This design was run with a modified .lib file in place of the original IHP SG13G2 PDK's. Gate delays, capacitances and power were changed (see the excerpt below), so these are not the results of the original IHP SG13G2. The PDK's .lef, .gds and wire RC files are unchanged.

[config.mk]
export PLATFORM = ihp-sg13g2
export DESIGN_NAME = complex_mult_stream
export DESIGN_NICKNAME = d
export VERILOG_FILES = /design/src/rtl/complex_mult_pkg.sv /design/src/rtl/complex_mult_stream_rnd_sat.sv /design/src/rtl/complex_mult_stream.sv
export SDC_FILE = /design/constraint.sdc
export NUM_CORES = 2
export LEC_CHECK = 0
export BUFFER_PORTS_ARGS = -buffer_cell sg13g2_buf_2
export CORE_ASPECT_RATIO = 1.5
export CORE_MARGIN = 22
export CORE_UTILIZATION = 35
export CTS_CLUSTER_DIAMETER = 80
export DETAILED_ROUTE_END_ITERATION = 16
export GPL_TIMING_DRIVEN = 0
export HOLD_SLACK_MARGIN = 0.12
export LIB_FILES = /design/modified/sg13g2_stdcell_typ_1p20V_25C.lib
export PLACE_DENSITY = 0.59
export SYNTH_ARGS = -nofsm -noshare
export SYNTH_HDL_FRONTEND = slang
export SYNTH_SLANG_ARGS = --single-unit
[constraint.sdc]
create_clock -name I_clk -period 9.1 [get_ports I_clk]
set_input_delay 0.91 -clock I_clk [delete_from_list [all_inputs] [get_ports I_clk]]
set_output_delay 0.91 -clock I_clk [all_outputs]
set_load 0.01 [all_outputs]
[src/rtl/complex_mult_pkg.sv]
// Shared helpers for the complex multiplier stream: result width, rounding
// constant and parameter legality predicates.
package complex_mult_pkg;

  localparam int MIN_DOUT_WIDTH = 2;

  function automatic int full_width(input int din);
    return 2 * din + 1;
  endfunction

  function automatic longint round_const(input int shift);
    return (shift == 0) ? 64'sd0 : (64'sd1 <<< (shift - 1));
  endfunction

  function automatic bit shift_legal(input int din, input int shift);
    return (shift >= 0) && (shift <= 2 * din);
  endfunction

  function automatic bit dout_legal(input int dout);
    return dout >= MIN_DOUT_WIDTH;
  endfunction

endpackage

[src/rtl/complex_mult_stream_rnd_sat.sv]
// Combinational round-half-up, arithmetic right shift and symmetric clamp
// of one full-precision component into the output width.
module rnd_sat
  import complex_mult_pkg::*;
#(
  parameter int IN_W  = 33,
  parameter int OUT_W = 16,
  parameter int SHIFT = 15
) (
  input  logic signed [IN_W-1:0]  x,
  output logic signed [OUT_W-1:0] y,
  output logic                    sat
);

  localparam int EW = IN_W + 1;
  localparam logic signed [EW-1:0] RC = EW'(round_const(SHIFT));

  logic signed [EW-1:0] ext;
  logic signed [EW-1:0] shifted;

  // One guard bit keeps the rounding add from wrapping.
  assign ext     = {x[IN_W-1], x};
  assign shifted = (ext + RC) >>> SHIFT;

  if (OUT_W >= EW - SHIFT) begin : g_wide
    assign y   = OUT_W'(shifted);
    assign sat = 1'b0;
  end else begin : g_clamp
    localparam int TW = EW - OUT_W + 1;
    logic [TW-1:0] top;
    logic          over;

    // Value fits iff every bit from the output sign bit upward agrees.
    assign top  = shifted[EW-1:OUT_W-1];
    assign over = !((&top) || !(|top));
    assign sat  = over;

    always_comb begin
      y = shifted[OUT_W-1:0];
      if (over) begin
        y = shifted[EW-1] ? {1'b1, {(OUT_W-1){1'b0}}} : {1'b0, {(OUT_W-1){1'b1}}};
      end
    end
  end

endmodule

[src/rtl/complex_mult_stream.sv]
// Five-stage global-enable pipelined complex multiplier (three-multiplier form)
// with per-beat conjugate, round/saturate output scaling and sticky overflow.
module complex_mult_stream
  import complex_mult_pkg::*;
#(
  parameter int C_DIN_WIDTH  = 16,
  parameter int C_DOUT_WIDTH = 16,
  parameter int C_SHIFT      = 15,
  parameter int C_TAG_WIDTH  = 4
) (
  input  logic                           I_clk,
  input  logic                           I_rst_n,
  input  logic signed [C_DIN_WIDTH-1:0]  I_data1_i,
  input  logic signed [C_DIN_WIDTH-1:0]  I_data1_q,
  input  logic signed [C_DIN_WIDTH-1:0]  I_data2_i,
  input  logic signed [C_DIN_WIDTH-1:0]  I_data2_q,
  input  logic                           I_conj,
  input  logic        [C_TAG_WIDTH-1:0]  I_tag,
  input  logic                           I_data_v,
  output logic                           O_ready,
  output logic signed [C_DOUT_WIDTH-1:0] O_data_i,
  output logic signed [C_DOUT_WIDTH-1:0] O_data_q,
  output logic        [C_TAG_WIDTH-1:0]  O_tag,
  output logic                           O_data_v,
  input  logic                           I_ready,
  output logic                           O_sat,
  output logic                           O_ovf,
  input  logic                           I_ovf_clr
);

  localparam int DW = C_DIN_WIDTH;
  localparam int CW = DW + 1;
  localparam int AW = DW + 2;
  localparam int FW = full_width(DW);
  localparam int PW = AW + CW;

  if (!shift_legal(C_DIN_WIDTH, C_SHIFT)) begin : g_bad_shift
    $error("complex_mult_stream: C_SHIFT must lie in 0..2*C_DIN_WIDTH");
  end
  if (!dout_legal(C_DOUT_WIDTH)) begin : g_bad_dout
    $error("complex_mult_stream: C_DOUT_WIDTH must be at least 2");
  end

  logic en;
  assign en      = !O_data_v || I_ready;
  assign O_ready = en;

  logic s1_v, s2_v, s3_v, s4_v;

  logic signed [DW-1:0]       s1_i1, s1_q1, s1_i2, s1_q2;
  logic                       s1_conj;
  logic [C_TAG_WIDTH-1:0]     s1_tag, s2_tag, s3_tag, s4_tag;

  logic signed [DW-1:0]       s2_i1, s2_q1;
  logic signed [CW-1:0]       s2_q2;
  logic signed [AW-1:0]       s2_s0, s2_s1, s2_s2;

  logic signed [PW-1:0]       s3_m0, s3_m1, s3_m2;
  logic signed [FW-1:0]       s4_re, s4_im;

  logic signed [CW-1:0]       q2_ext, q2_c;
  logic signed [C_DOUT_WIDTH-1:0] rs_i, rs_q;
  logic                       sat_i, sat_q;

  // Extra bit so conjugating the most negative input is exact.
  assign q2_ext = CW'(s1_q2);
  assign q2_c   = s1_conj ? -q2_ext : q2_ext;

  always_ff @(posedge I_clk or negedge I_rst_n) begin
    if (!I_rst_n) begin
      s1_v <= 1'b0;
      s2_v <= 1'b0;
      s3_v <= 1'b0;
      s4_v <= 1'b0;
    end else if (en) begin
      s1_v <= I_data_v;
      s2_v <= s1_v;
      s3_v <= s2_v;
      s4_v <= s3_v;
    end
  end

  // Datapath stages carry no reset so the multiplies map cleanly onto DSPs.
  always_ff @(posedge I_clk) begin
    if (en) begin
      s1_i1   <= I_data1_i;
      s1_q1   <= I_data1_q;
      s1_i2   <= I_data2_i;
      s1_q2   <= I_data2_q;
      s1_conj <= I_conj;
      s1_tag  <= I_tag;

      s2_i1  <= s1_i1;
      s2_q1  <= s1_q1;
      s2_q2  <= q2_c;
      s2_s0  <= AW'(s1_i1) - AW'(s1_q1);
      s2_s1  <= AW'(s1_i2) - AW'(q2_c);
      s2_s2  <= AW'(s1_i2) + AW'(q2_c);
      s2_tag <= s1_tag;

      s3_m0  <= PW'(s2_s0) * PW'(s2_q2);
      s3_m1  <= PW'(s2_s1) * PW'(s2_i1);
      s3_m2  <= PW'(s2_s2) * PW'(s2_q1);
      s3_tag <= s2_tag;

      // True results always fit FW bits, so modular truncation is exact.
      s4_re  <= FW'(s3_m1 + s3_m0);
      s4_im  <= FW'(s3_m2 + s3_m0);
      s4_tag <= s3_tag;
    end
  end

  rnd_sat #(
    .IN_W  (FW),
    .OUT_W (C_DOUT_WIDTH),
    .SHIFT (C_SHIFT)
  ) u_rnd_sat_i (
    .x   (s4_re),
    .y   (rs_i),
    .sat (sat_i)
  );

  rnd_sat #(
    .IN_W  (FW),
    .OUT_W (C_DOUT_WIDTH),
    .SHIFT (C_SHIFT)
  ) u_rnd_sat_q (
    .x   (s4_im),
    .y   (rs_q),
    .sat (sat_q)
  );

  always_ff @(posedge I_clk or negedge I_rst_n) begin
    if (!I_rst_n) begin
      O_data_v <= 1'b0;
      O_data_i <= '0;
      O_data_q <= '0;
      O_tag    <= '0;
      O_sat    <= 1'b0;
    end else if (en) begin
      O_data_v <= s4_v;
      O_data_i <= rs_i;
      O_data_q <= rs_q;
      O_tag    <= s4_tag;
      O_sat    <= sat_i | sat_q;
    end
  end

  // A saturating transfer outranks a simultaneous clear.
  always_ff @(posedge I_clk or negedge I_rst_n) begin
    if (!I_rst_n) begin
      O_ovf <= 1'b0;
    end else if (O_data_v && I_ready && O_sat) begin
      O_ovf <= 1'b1;
    end else if (I_ovf_clr) begin
      O_ovf <= 1'b0;
    end
  end

endmodule

[ihp-sg13g2_excerpts/config.mk]
# From ihp-sg13g2/config.mk (excerpt)
# A value set with ?= is a default, which the design's own settings replace.
export DONT_USE_CELLS += \
sg13g2_lgcp_1 \
sg13g2_sighold \
sg13g2_slgcp_1 \
sg13g2_dfrbp_2
export CORE_MARGIN ?= 17.5
export PLACE_DENSITY ?= 0.65
export MIN_ROUTING_LAYER    ?= Metal2
export MAX_ROUTING_LAYER    ?= Metal5
[ihp-sg13g2_excerpts/tech.lef]
# From ihp-sg13g2/lef/sg13g2_tech.lef (excerpt)
LAYER Metal1
  TYPE ROUTING ;
  DIRECTION HORIZONTAL ;
  PITCH 0.42 ;
  WIDTH 0.16 ;
END Metal1
LAYER Metal2
  TYPE ROUTING ;
  DIRECTION VERTICAL ;
  PITCH 0.48 ;
  WIDTH 0.20 ;
END Metal2
LAYER Metal3
  TYPE ROUTING ;
  DIRECTION HORIZONTAL ;
  PITCH 0.42 ;
  WIDTH 0.20 ;
END Metal3
LAYER Metal4
  TYPE ROUTING ;
  DIRECTION VERTICAL ;
  PITCH 0.48 ;
  WIDTH 0.20 ;
END Metal4
LAYER Metal5
  TYPE ROUTING ;
  DIRECTION HORIZONTAL ;
  PITCH 0.42 ;
  WIDTH 0.20 ;
END Metal5
# From ihp-sg13g2/lef/sg13g2_stdcell.lef (excerpt)
SITE CoreSite
  CLASS CORE ;
  SIZE 0.48 BY 3.78 ;
END CoreSite
[ihp-sg13g2_excerpts/setRC.tcl]
# From ihp-sg13g2/setRC.tcl (excerpt)
# Resistance in kohm and capacitance in pF, per um of wire. Final timing uses extracted values instead.
set_layer_rc -layer Metal2 -resistance 2.53519E-03 -capacitance 1.69121E-04
set_layer_rc -layer Metal3 -resistance 1.54329E-03 -capacitance 1.82832E-04
set_layer_rc -layer Metal4 -resistance 6.31424E-04 -capacitance 1.66454E-04
set_layer_rc -layer Metal5 -resistance 6.84051E-04 -capacitance 8.57431E-05
set_wire_rc -signal -resistance 2.07259E-03 -capacitance 1.73072E-04
set_wire_rc -clock -resistance 2.48603E-03 -capacitance 1.44812E-04
[ihp-sg13g2_excerpts/modified/cells.lib]
/* modified .lib (not the original values) */
/* Excerpt of the modified library that the flow read. It holds, for a selection of cell families,
   the type with the most instances after synthesis. Some cells of the worst setup path after layout
   are included. Some of that path's arcs have their delay table, with only the index points near
   the path's slews and loads. Of an arc's conditions, only those that set its delay on the path are
   kept. Further tables are examples, with their first few index points only. Other cells,
   attributes and tables are omitted. */
/* /design/modified/sg13g2_stdcell_typ_1p20V_25C.lib (modified) */
library (sg13g2_stdcell_typ_1p20V_25C) {
  delay_model : table_lookup;
  capacitive_load_unit (1,pf);
  leakage_power_unit : "1pW";
  time_unit : "1ns";
  voltage_unit : "1V";
  nom_voltage : 1.2;
  power_lut_template (POWER_7x7ds1) {
    variable_1 : input_transition_time;
    variable_2 : total_output_net_capacitance;
  }
  lu_table_template (TIMING_DELAY_7x7ds1) {
    variable_1 : input_net_transition;
    variable_2 : total_output_net_capacitance;
  }
  power_lut_template (passive_POWER_7x1ds1) {
    variable_1 : input_transition_time;
  }
  cell (sg13g2_a21oi_1) {
    area : 9.072;
    cell_leakage_power : 74.41;
    pin (Y) {
      direction : "output";
      function : "!((A1*A2)+B1)";
    }
    pin (A1) {
      direction : "input";
      capacitance : 0.00301392;
    }
    pin (A2) {
      direction : "input";
      capacitance : 0.00304949;
    }
    pin (B1) {
      direction : "input";
      capacitance : 0.00287829;
    }
  }
  cell (sg13g2_a221oi_1) {
    area : 14.5152;
    pin (Y) {
      direction : "output";
      function : "!((A1*A2)+(B1*B2)+C1)";
      timing () {
        related_pin : "C1";
        timing_sense : negative_unate;
        timing_type : combinational;
        when : "(!A1 * !A2 * B1 * !B2)";
        cell_rise (TIMING_DELAY_7x7ds1) {
          index_1 ("0.0966, 0.174");
          index_2 ("0.001, 0.0234, 0.039");
          values ( \
            "0.112434, 0.327827, 0.471857", \
            "0.137708, 0.368231, 0.512116" \
          );
        }
      }
    }
    pin (A1) {
      direction : "input";
      capacitance : 0.00296655;
    }
    pin (A2) {
      direction : "input";
      capacitance : 0.00300247;
    }
    pin (B1) {
      direction : "input";
      capacitance : 0.00292453;
    }
    pin (B2) {
      direction : "input";
      capacitance : 0.00302059;
    }
    pin (C1) {
      direction : "input";
      capacitance : 0.0028559;
    }
  }
  cell (sg13g2_and2_1) {
    area : 9.072;
    cell_leakage_power : 63.3006;
    pin (X) {
      direction : "output";
      function : "(A*B)";
      timing () {
        related_pin : "A";
        timing_sense : positive_unate;
        timing_type : combinational;
        cell_rise (TIMING_DELAY_7x7ds1) {
          index_1 ("0.0186, 0.0966");
          index_2 ("0.001, 0.0234, 0.039");
          values ( \
            "0.0861867, 0.175607, 0.232421", \
            "0.128033, 0.218719, 0.275434" \
          );
        }
      }
    }
    pin (A) {
      direction : "input";
      capacitance : 0.00256799;
    }
    pin (B) {
      direction : "input";
      capacitance : 0.00256148;
    }
  }
  cell (sg13g2_buf_1) {
    area : 7.2576;
    cell_leakage_power : 71.7061;
    pin (X) {
      direction : "output";
      function : "A";
      timing () {
        related_pin : "A";
        timing_sense : positive_unate;
        timing_type : combinational;
        cell_rise (TIMING_DELAY_7x7ds1) {
          index_1 ("0.0186, 0.0966, 0.174");
          index_2 ("0.039, 0.0648, 0.108, 0.18");
          values ( \
            "0.179547, 0.260825, 0.396595, 0.622876", \
            "0.217949, 0.2991, 0.435077, 0.661249", \
            "0.242208, 0.323495, 0.459291, 0.685805" \
          );
        }
      }
    }
    pin (A) {
      direction : "input";
      capacitance : 0.00212759;
    }
  }
  cell (sg13g2_dfrbpq_1) {
    area : 48.9888;
    cell_leakage_power : 316.52;
    pin (Q) {
      direction : "output";
      function : "IQ";
      timing () {
        related_pin : "CLK";
        timing_sense : non_unate;
        timing_type : rising_edge;
        cell_rise (TIMING_DELAY_7x7ds1) {
          index_1 ("0.0186, 0.0966, 0.174");
          index_2 ("0.001, 0.0234, 0.039");
          values ( \
            "0.131302, 0.186107, 0.222492", \
            "0.162862, 0.21815, 0.254633", \
            "0.184424, 0.23961, 0.276084" \
          );
        }
      }
    }
    pin (CLK) {
      direction : "input";
      capacitance : 0.00210496;
      internal_power () {
        rise_power (passive_POWER_7x1ds1) {
          index_1 ("0.0186, 0.0966");
          values ( \
            "0.0151341, 0.0146049" \
          );
        }
      }
    }
    pin (D) {
      direction : "input";
      capacitance : 0.00107891;
    }
    pin (RESET_B) {
      direction : "input";
      capacitance : 0.00386586;
    }
    ff (IQ,IQN) {
      clear : "RESET_B'";
      clocked_on : "CLK";
      next_state : "D";
    }
  }
  cell (sg13g2_inv_1) {
    area : 5.4432;
    cell_leakage_power : 32.7617;
    pin (Y) {
      direction : "output";
      function : "!(A)";
      timing () {
        related_pin : "A";
        timing_sense : negative_unate;
        timing_type : combinational;
        cell_rise (TIMING_DELAY_7x7ds1) {
          index_1 ("0.0186, 0.0966");
          index_2 ("0.001, 0.0234");
          values ( \
            "0.0172743, 0.0713134", \
            "0.0334601, 0.106998" \
          );
        }
      }
    }
    pin (A) {
      direction : "input";
      capacitance : 0.00255203;
    }
  }
  cell (sg13g2_mux2_1) {
    area : 18.144;
    cell_leakage_power : 93.6088;
    pin (X) {
      direction : "output";
      function : "(!S*A0)+(S*A1)";
      timing () {
        related_pin : "A0";
        timing_sense : positive_unate;
        timing_type : combinational;
        cell_rise (TIMING_DELAY_7x7ds1) {
          index_1 ("0.0186, 0.0966, 0.174");
          index_2 ("0.001, 0.0234");
          values ( \
            "0.0909821, 0.172309", \
            "0.13188, 0.213591", \
            "0.159711, 0.24245" \
          );
        }
      }
    }
    pin (A0) {
      direction : "input";
      capacitance : 0.00275274;
    }
    pin (A1) {
      direction : "input";
      capacitance : 0.00285576;
    }
    pin (S) {
      direction : "input";
      capacitance : 0.00499981;
    }
  }
  cell (sg13g2_nand2_1) {
    area : 7.2576;
    cell_leakage_power : 30.0609;
    pin (Y) {
      direction : "output";
      function : "!(A*B)";
      timing () {
        related_pin : "B";
        timing_sense : negative_unate;
        timing_type : combinational;
        cell_rise (TIMING_DELAY_7x7ds1) {
          index_1 ("0.0966, 0.174");
          index_2 ("0.001, 0.0234");
          values ( \
            "0.0449235, 0.114787", \
            "0.0567066, 0.144566" \
          );
        }
      }
      internal_power () {
        related_pin : "B";
        rise_power (POWER_7x7ds1) {
          index_1 ("0.0186, 0.0966");
          index_2 ("0.001, 0.0234");
          values ( \
            "0.00249359, 0.0026822", \
            "0.00229858, 0.00250818" \
          );
        }
      }
    }
    pin (A) {
      direction : "input";
      capacitance : 0.0024819;
    }
    pin (B) {
      direction : "input";
      capacitance : 0.00256118;
    }
  }
  cell (sg13g2_nor2_1) {
    area : 7.2576;
    cell_leakage_power : 49.7541;
    pin (Y) {
      direction : "output";
      function : "!(A+B)";
    }
    pin (A) {
      direction : "input";
      capacitance : 0.00246295;
    }
    pin (B) {
      direction : "input";
      capacitance : 0.00236444;
    }
  }
  cell (sg13g2_nor2_2) {
    area : 10.8864;
    pin (Y) {
      direction : "output";
      function : "!(A+B)";
      timing () {
        related_pin : "B";
        timing_sense : negative_unate;
        timing_type : combinational;
        cell_rise (TIMING_DELAY_7x7ds1) {
          index_1 ("0.0966, 0.174");
          index_2 ("0.0234, 0.039");
          values ( \
            "0.198531, 0.268088", \
            "0.240803, 0.316513" \
          );
        }
      }
    }
    pin (A) {
      direction : "input";
      capacitance : 0.00470069;
    }
    pin (B) {
      direction : "input";
      capacitance : 0.0045395;
    }
  }
  cell (sg13g2_o21ai_1) {
    area : 9.072;
    cell_leakage_power : 70.9184;
    pin (Y) {
      direction : "output";
      function : "!((A1+A2)*B1)";
      timing () {
        related_pin : "A1";
        timing_sense : negative_unate;
        timing_type : combinational;
        cell_fall (TIMING_DELAY_7x7ds1) {
          index_1 ("0.174, 0.3294, 0.6408");
          index_2 ("0.001, 0.0234, 0.039");
          values ( \
            "0.130335, 0.299132, 0.397377", \
            "0.161631, 0.369096, 0.478429", \
            "0.199508, 0.476264, 0.60881" \
          );
        }
      }
    }
    pin (A1) {
      direction : "input";
      capacitance : 0.00357384;
    }
    pin (A2) {
      direction : "input";
      capacitance : 0.00354104;
    }
    pin (B1) {
      direction : "input";
      capacitance : 0.00340221;
    }
  }
  cell (sg13g2_or2_1) {
    area : 9.072;
    cell_leakage_power : 60.8944;
    pin (X) {
      direction : "output";
      function : "(A+B)";
      timing () {
        related_pin : "A";
        timing_sense : positive_unate;
        timing_type : combinational;
        cell_rise (TIMING_DELAY_7x7ds1) {
          index_1 ("0.0186, 0.0966");
          index_2 ("0.001, 0.0234, 0.039");
          values ( \
            "0.0620034, 0.134575, 0.182351", \
            "0.102883, 0.176031, 0.223865" \
          );
        }
      }
    }
    pin (A) {
      direction : "input";
      capacitance : 0.00222187;
    }
    pin (B) {
      direction : "input";
      capacitance : 0.00206741;
    }
  }
  cell (sg13g2_tiehi) {
    area : 7.2576;
    cell_leakage_power : 38.9043;
    pin (L_HI) {
      direction : "output";
      function : "1";
    }
  }
  cell (sg13g2_xnor2_1) {
    area : 14.5152;
    cell_leakage_power : 75.9591;
    pin (Y) {
      direction : "output";
      function : "!(A^B)";
      timing () {
        related_pin : "B";
        timing_sense : non_unate;
        timing_type : combinational;
        cell_rise (TIMING_DELAY_7x7ds1) {
          index_1 ("0.174, 0.3294");
          index_2 ("0.0234, 0.039");
          values ( \
            "0.315626, 0.430642", \
            "0.391227, 0.51686" \
          );
        }
      }
      internal_power () {
        related_pin : "B";
        rise_power (POWER_7x7ds1) {
          index_1 ("0.0186, 0.0966");
          index_2 ("0.001, 0.0234");
          values ( \
            "0.00779557, 0.00776317", \
            "0.00746512, 0.00761962" \
          );
        }
      }
    }
    pin (A) {
      direction : "input";
      capacitance : 0.00545314;
    }
    pin (B) {
      direction : "input";
      capacitance : 0.00493566;
    }
  }
}
Results with the modified .lib:
### Cells and area after synthesis, for the excerpt's cell types

Instances and area:

| cell type | number | area of all instances (um^2) |
|---|---|---|
| nand2_1 | 1541 | 11184.0 |
| xnor2_1 | 1455 | 21119.6 |
| o21ai_1 | 998 | 9053.9 |
| buf_1 | 819 | 5944.0 |
| nor2_1 | 708 | 5138.4 |
| a21oi_1 | 671 | 6087.3 |
| dfrbpq_1 | 360 | 17636.0 |
| inv_1 | 277 | 1507.8 |
| and2_1 | 266 | 2413.2 |
| or2_1 | 237 | 2150.1 |
| mux2_1 | 143 | 2594.6 |
| a221oi_1 | 85 | 1233.8 |
| nor2_2 | 7 | 76.2 |
| tiehi | 1 | 7.3 |
| other types (24) | 1777 | 21045.5 |
| all cells | 9345 | 107191.4 |

### Slew, load and delay along the final worst setup path

Loads are pin plus wire capacitance. Wire resistance can move a delay away from a plain table lookup.

| launch | value |
|---|---|
| kind | register -> register |
| launch clock arrival | 0.3455 ns |

Arc by arc:

| cell type | arc | edges | wire delay to the input (ns) | input transition (ns) | output load (pF) | arc delay (ns) |
|---|---|---|---|---|---|---|
| dfrbpq_1 | CLK->Q | rise->rise | 0.0000 | 0.0275 | 0.0039 | 0.1420 |
| buf_2 | A->X | rise->rise | 0.0000 | 0.0231 | 0.0309 | 0.1174 |
| buf_2 | A->X | rise->rise | 0.0005 | 0.0815 | 0.0353 | 0.1569 |
| buf_1 | A->X | rise->rise | 0.0002 | 0.0923 | 0.0707 | 0.3142 |
| buf_4 | A->X | rise->rise | 0.0021 | 0.3295 | 0.0366 | 0.2466 |
| buf_1 | A->X | rise->rise | 0.0003 | 0.0708 | 0.0617 | 0.2756 |
| buf_2 | A->X | rise->rise | 0.0002 | 0.2886 | 0.0412 | 0.2366 |
| buf_1 | A->X | rise->rise | 0.0007 | 0.1105 | 0.0650 | 0.3034 |
| buf_4 | A->X | rise->rise | 0.0009 | 0.3035 | 0.0389 | 0.2402 |
| buf_1 | A->X | rise->rise | 0.0001 | 0.0719 | 0.0652 | 0.2859 |
| buf_2 | A->X | rise->rise | 0.0015 | 0.3043 | 0.0466 | 0.2509 |
| buf_2 | A->X | rise->rise | 0.0004 | 0.1188 | 0.0806 | 0.2464 |
| [... 15 more ...] | n/a | n/a | n/a | n/a | n/a | n/a |
| nor2_2 | B->Y | fall->rise | 0.0000 | 0.1583 | 0.0312 | 0.2688 |
| a21o_1 | A1->X | rise->rise | 0.0011 | 0.2353 | 0.0115 | 0.2404 |
| a21oi_1 | A2->Y | rise->fall | 0.0002 | 0.0796 | 0.0100 | 0.1350 |
| a21oi_1 | B1->Y | fall->rise | 0.0002 | 0.1002 | 0.0040 | 0.1149 |
| a21oi_1 | B1->Y | rise->fall | 0.0000 | 0.0899 | 0.0094 | 0.0882 |
| a221oi_1 | C1->Y | fall->rise | 0.0001 | 0.1064 | 0.0054 | 0.1579 |
| o21ai_1 | A1->Y | rise->fall | 0.0000 | 0.1760 | 0.0122 | 0.2152 |
| nand2_1 | B->Y | fall->rise | 0.0003 | 0.1484 | 0.0098 | 0.0851 |
| a22oi_1 | A2->Y | rise->fall | 0.0000 | 0.0633 | 0.0138 | 0.1538 |
| o21ai_1 | A2->Y | fall->rise | 0.0003 | 0.1858 | 0.0086 | 0.2491 |
| xnor2_1 | B->Y | rise->rise | 0.0001 | 0.1980 | 0.0329 | 0.3975 |
| o21ai_1 | A2->Y | rise->fall | 0.0017 | 0.3806 | 0.0013 | 0.1377 |

| at the end point | value |
|---|---|
| arrival time | 8.5372 ns |
| data required time | 9.3367 ns |
| path slack | 0.7996 ns |

Results with the modified .lib:
==> flow_summary.yaml <==
yosys:
  synthFlopType: "dfrbpq_1"
  synth_top_area_frac: 0.197
  ys_seq_area_frac: 0.165
  syn_area_per_cell_um2: 11.5
  ys_types: 38
  ys_warn_count: 1
  synth_cells: 9345
  syn_area_um2: 107000
  yosysTopAreaCell: "xnor2_1"
  synthTopCellsByArea: "xnor2_1 (20%), dfrbpq_1 (16%), nand2_1 (10%)"
  ys_ff_latch: 360
sta:
  clock_skew_ns: 0.0311
  finalCritPeriodShare: 0.912
  fin_crit_ns: 8.30
  tns_ns: 0
  slew_viol_final: 0
  hold_violations: 0
  rsz0062_at_grt: "false"
  setup_viol: 0
  max_slew_margin: 0.726
  tightest_slew_ns: 0.688
  max_freq_mhz: 120
  drv_fanout: 0
flow_run:
  maxCapViolCount: 0
placement:
  place.gp.congestion: 0.546
  port_buffers: 113
  hpwl_um: 281000
cells_and_area:
  drive_above_1_share: 0.0418
  finish.net_count: 10300
  final_cell_mix: "nand2_1 (1541), xnor2_1 (1455), buf_1 (1198)"
  area_delta_synth_final_pct: 8.78
  final_common_cell: "nand2_1"
  fillCellCount: 20400
clock_network:
  clockRootBuffer: "buf_16"
  numCtsBuffers: 61
  clk_pin_slew_ns: 0.03
  cts_sinks: 360
  htree_levels: 3
  holdBufCountCts: 0
  clock_latency_ns: 0.38
  cts_buffer_depth: 3
  cts_tree: "built"
detailed_routing:
  vias: 65800
  finalWirelength_um: 324000
  drt_pass1_iterations: 5
  avgRoutedWirePerCell_um: 31.7
  route.detailed.drc: 0
  initialDrtViolationCount: 5524
  drtAntennaViolNets: 0
  routed_via_density: 6.43
die:
  num_rows: 179
  ioPinCount: 114
  die_w_um: 496
  initial_core_util: 0.351
  dieArea_um2: 358000
  core_um2: 306000
  well_tap_count: 0
  die_h_um: 722
global_route:
  grt-ovfl-total: 0
  grt_antenna_before_repair: 8
  grt_pass1_vias: 58300
  grt_pass1_wl_um: 461000
  grt_start_max_net_pins: 9
  grt_use_total: 0.114
critical_path:
  critical_path_class: "flop to flop"
  start_kind: "flop"
  worstPathRequired_ns: 9.34
  end_kind: "flop"
  critPathMaxStageDelay_ns: 0.40
  slowest_stage: "xnor2_1"
  cpMostUsedCell: "buf_2"
  critPathMaxFanout: 8
  critical_path_arrival_ns: 8.54
min_path:
  hold_class: "flop to flop"
run_status:
  outcome: "finished, final reports clean"
==> per-layer routing <==
metal,global-route usage,vias to the layer above,routed length (um),share of wire
Metal2,0.306,30200,167000,0.52
Metal3,0.143,3660,114000,0.35
Metal4,0.0238,61,42700,0.13
Metal1,-,31900,-,-
Metal5,0,-,474,0.0015
==> sequential cells by signal (all words and copies together), names as in the netlist, 17 cells and up <==
| signal | flops |
|---|---|
| s3_m1 | 33 |
| s2_s1 | 17 |
| s4_re | 19 |
| s2_s0 | 17 |
| s2_q2 | 17 |
| s3_m0 | 33 |
| s3_m2 | 33 |
| s4_im | 19 |
==> cell families after synthesis <==
logic type / synth area share
xor gates and xnor gates: 0.261
muxes: 0.0242
buffers and inverters: 0.0946
AOI/OAI and AO/OA: 0.188
and+or+nand+nor: 0.267
DFF: 0.165
other: 0.0000677
==> per-stage QoR <==
| stage | util | instances | hold WS, ns | instance area [um2] | setup WS (ns) |
|---|---|---|---|---|---|
| after CTS | 0.381 | 10200 | 0.245 | 117000 | 0.265 |
| after detailed placement | 0.371 | 10200 | 0.239 | 113000 | 0.276 |
| after global placement | 0.362 | 9774 | 0.242 | 111000 | 1.51 |
| final | 0.382 | 10200 | 0.246 | 117000 | 0.800 |
| after global routing | 0.382 | 10200 | 0.261 | 117000 | 0.0699 |
| after floorplan | - | 9661 | 0.217 | 109000 | 3.63 |
==> timing repair <==
item                                    CTS  global route
setup buffers                             0             2
endpoints found under the setup margin    0             7
gates resized for setup                   0             4
==> path summary, 6_finish.rpt <==
| kind | startpoint | endpoint | slack [ns] | cells after the start |
|---|---|---|---|---|
| min | s4_v | O_data_v | 0.25 | 1 |
| max | s2_q2[0] | s3_m0[32] | 0.80 | 38 |
| max reg2reg | s2_q2[0] | s3_m0[32] | 0.80 | 38 |
| max in group asynchronous | I_rst_n | O_data_i[2] | 7.15 | 6 |
| min in group asynchronous | I_rst_n | O_data_q[15] | 1.04 | 2 |
| min reg2reg | s4_v | O_data_v | 0.25 | 1 |
==> Yosys cell counts (4+ instances only) <==
cell type / count
xnor2_1: 1455
dfrbpq_1: 360
nand3b_1: 31
nand2b_1: 206
nor2b_1: 123
buf_16: 4
nand2_1: 1541
nand4_1: 97
o21ai_1: 998
nand3_1: 136
nor4_1: 18
buf_1: 819
nor2_2: 7
buf_4: 63
buf_8: 20
nor2_1: 708
nor3_1: 83
or3_1: 24
xor2_1: 474
or2_1: 237
and4_1: 8
inv_1: 277
a221oi_1: 85
a22oi_1: 136
a21oi_2: 8
mux2_1: 143
a21oi_1: 671
and3_1: 37
and2_1: 266
buf_2: 124
a21o_1: 174
or4_1: 5
==> final cells by class <==
class,instances,area [um2],share of cell area
buffer,1030,8640,0.0741
antenna,1,5.44,0.0000467
sequential,360,17600,0.151
tie,317,2300,0.0197
inverter,277,1510,0.0129
clock buffer,76,3260,0.0280
multi-input combinational,7677,79400,0.681
clock inverter,3,29.0,0.000249
timing repair buffer,495,3810,0.0327
==> worst max-delay path, delay by kind of cell, from the launching register on <==
family,cells,cell delay (ns)
AOI/OAI and AO/OA,13,2.44
xor gates and xnor gates,5,1.38
buffers and inverters,12,2.89
DFF,1,0.14
muxes,1,0.25
and+or+nand+nor,7,1.08
Power is left out: the tool's default activity adds up to more than one toggle a clock period on the data nets, which glitch-free logic cannot reach.
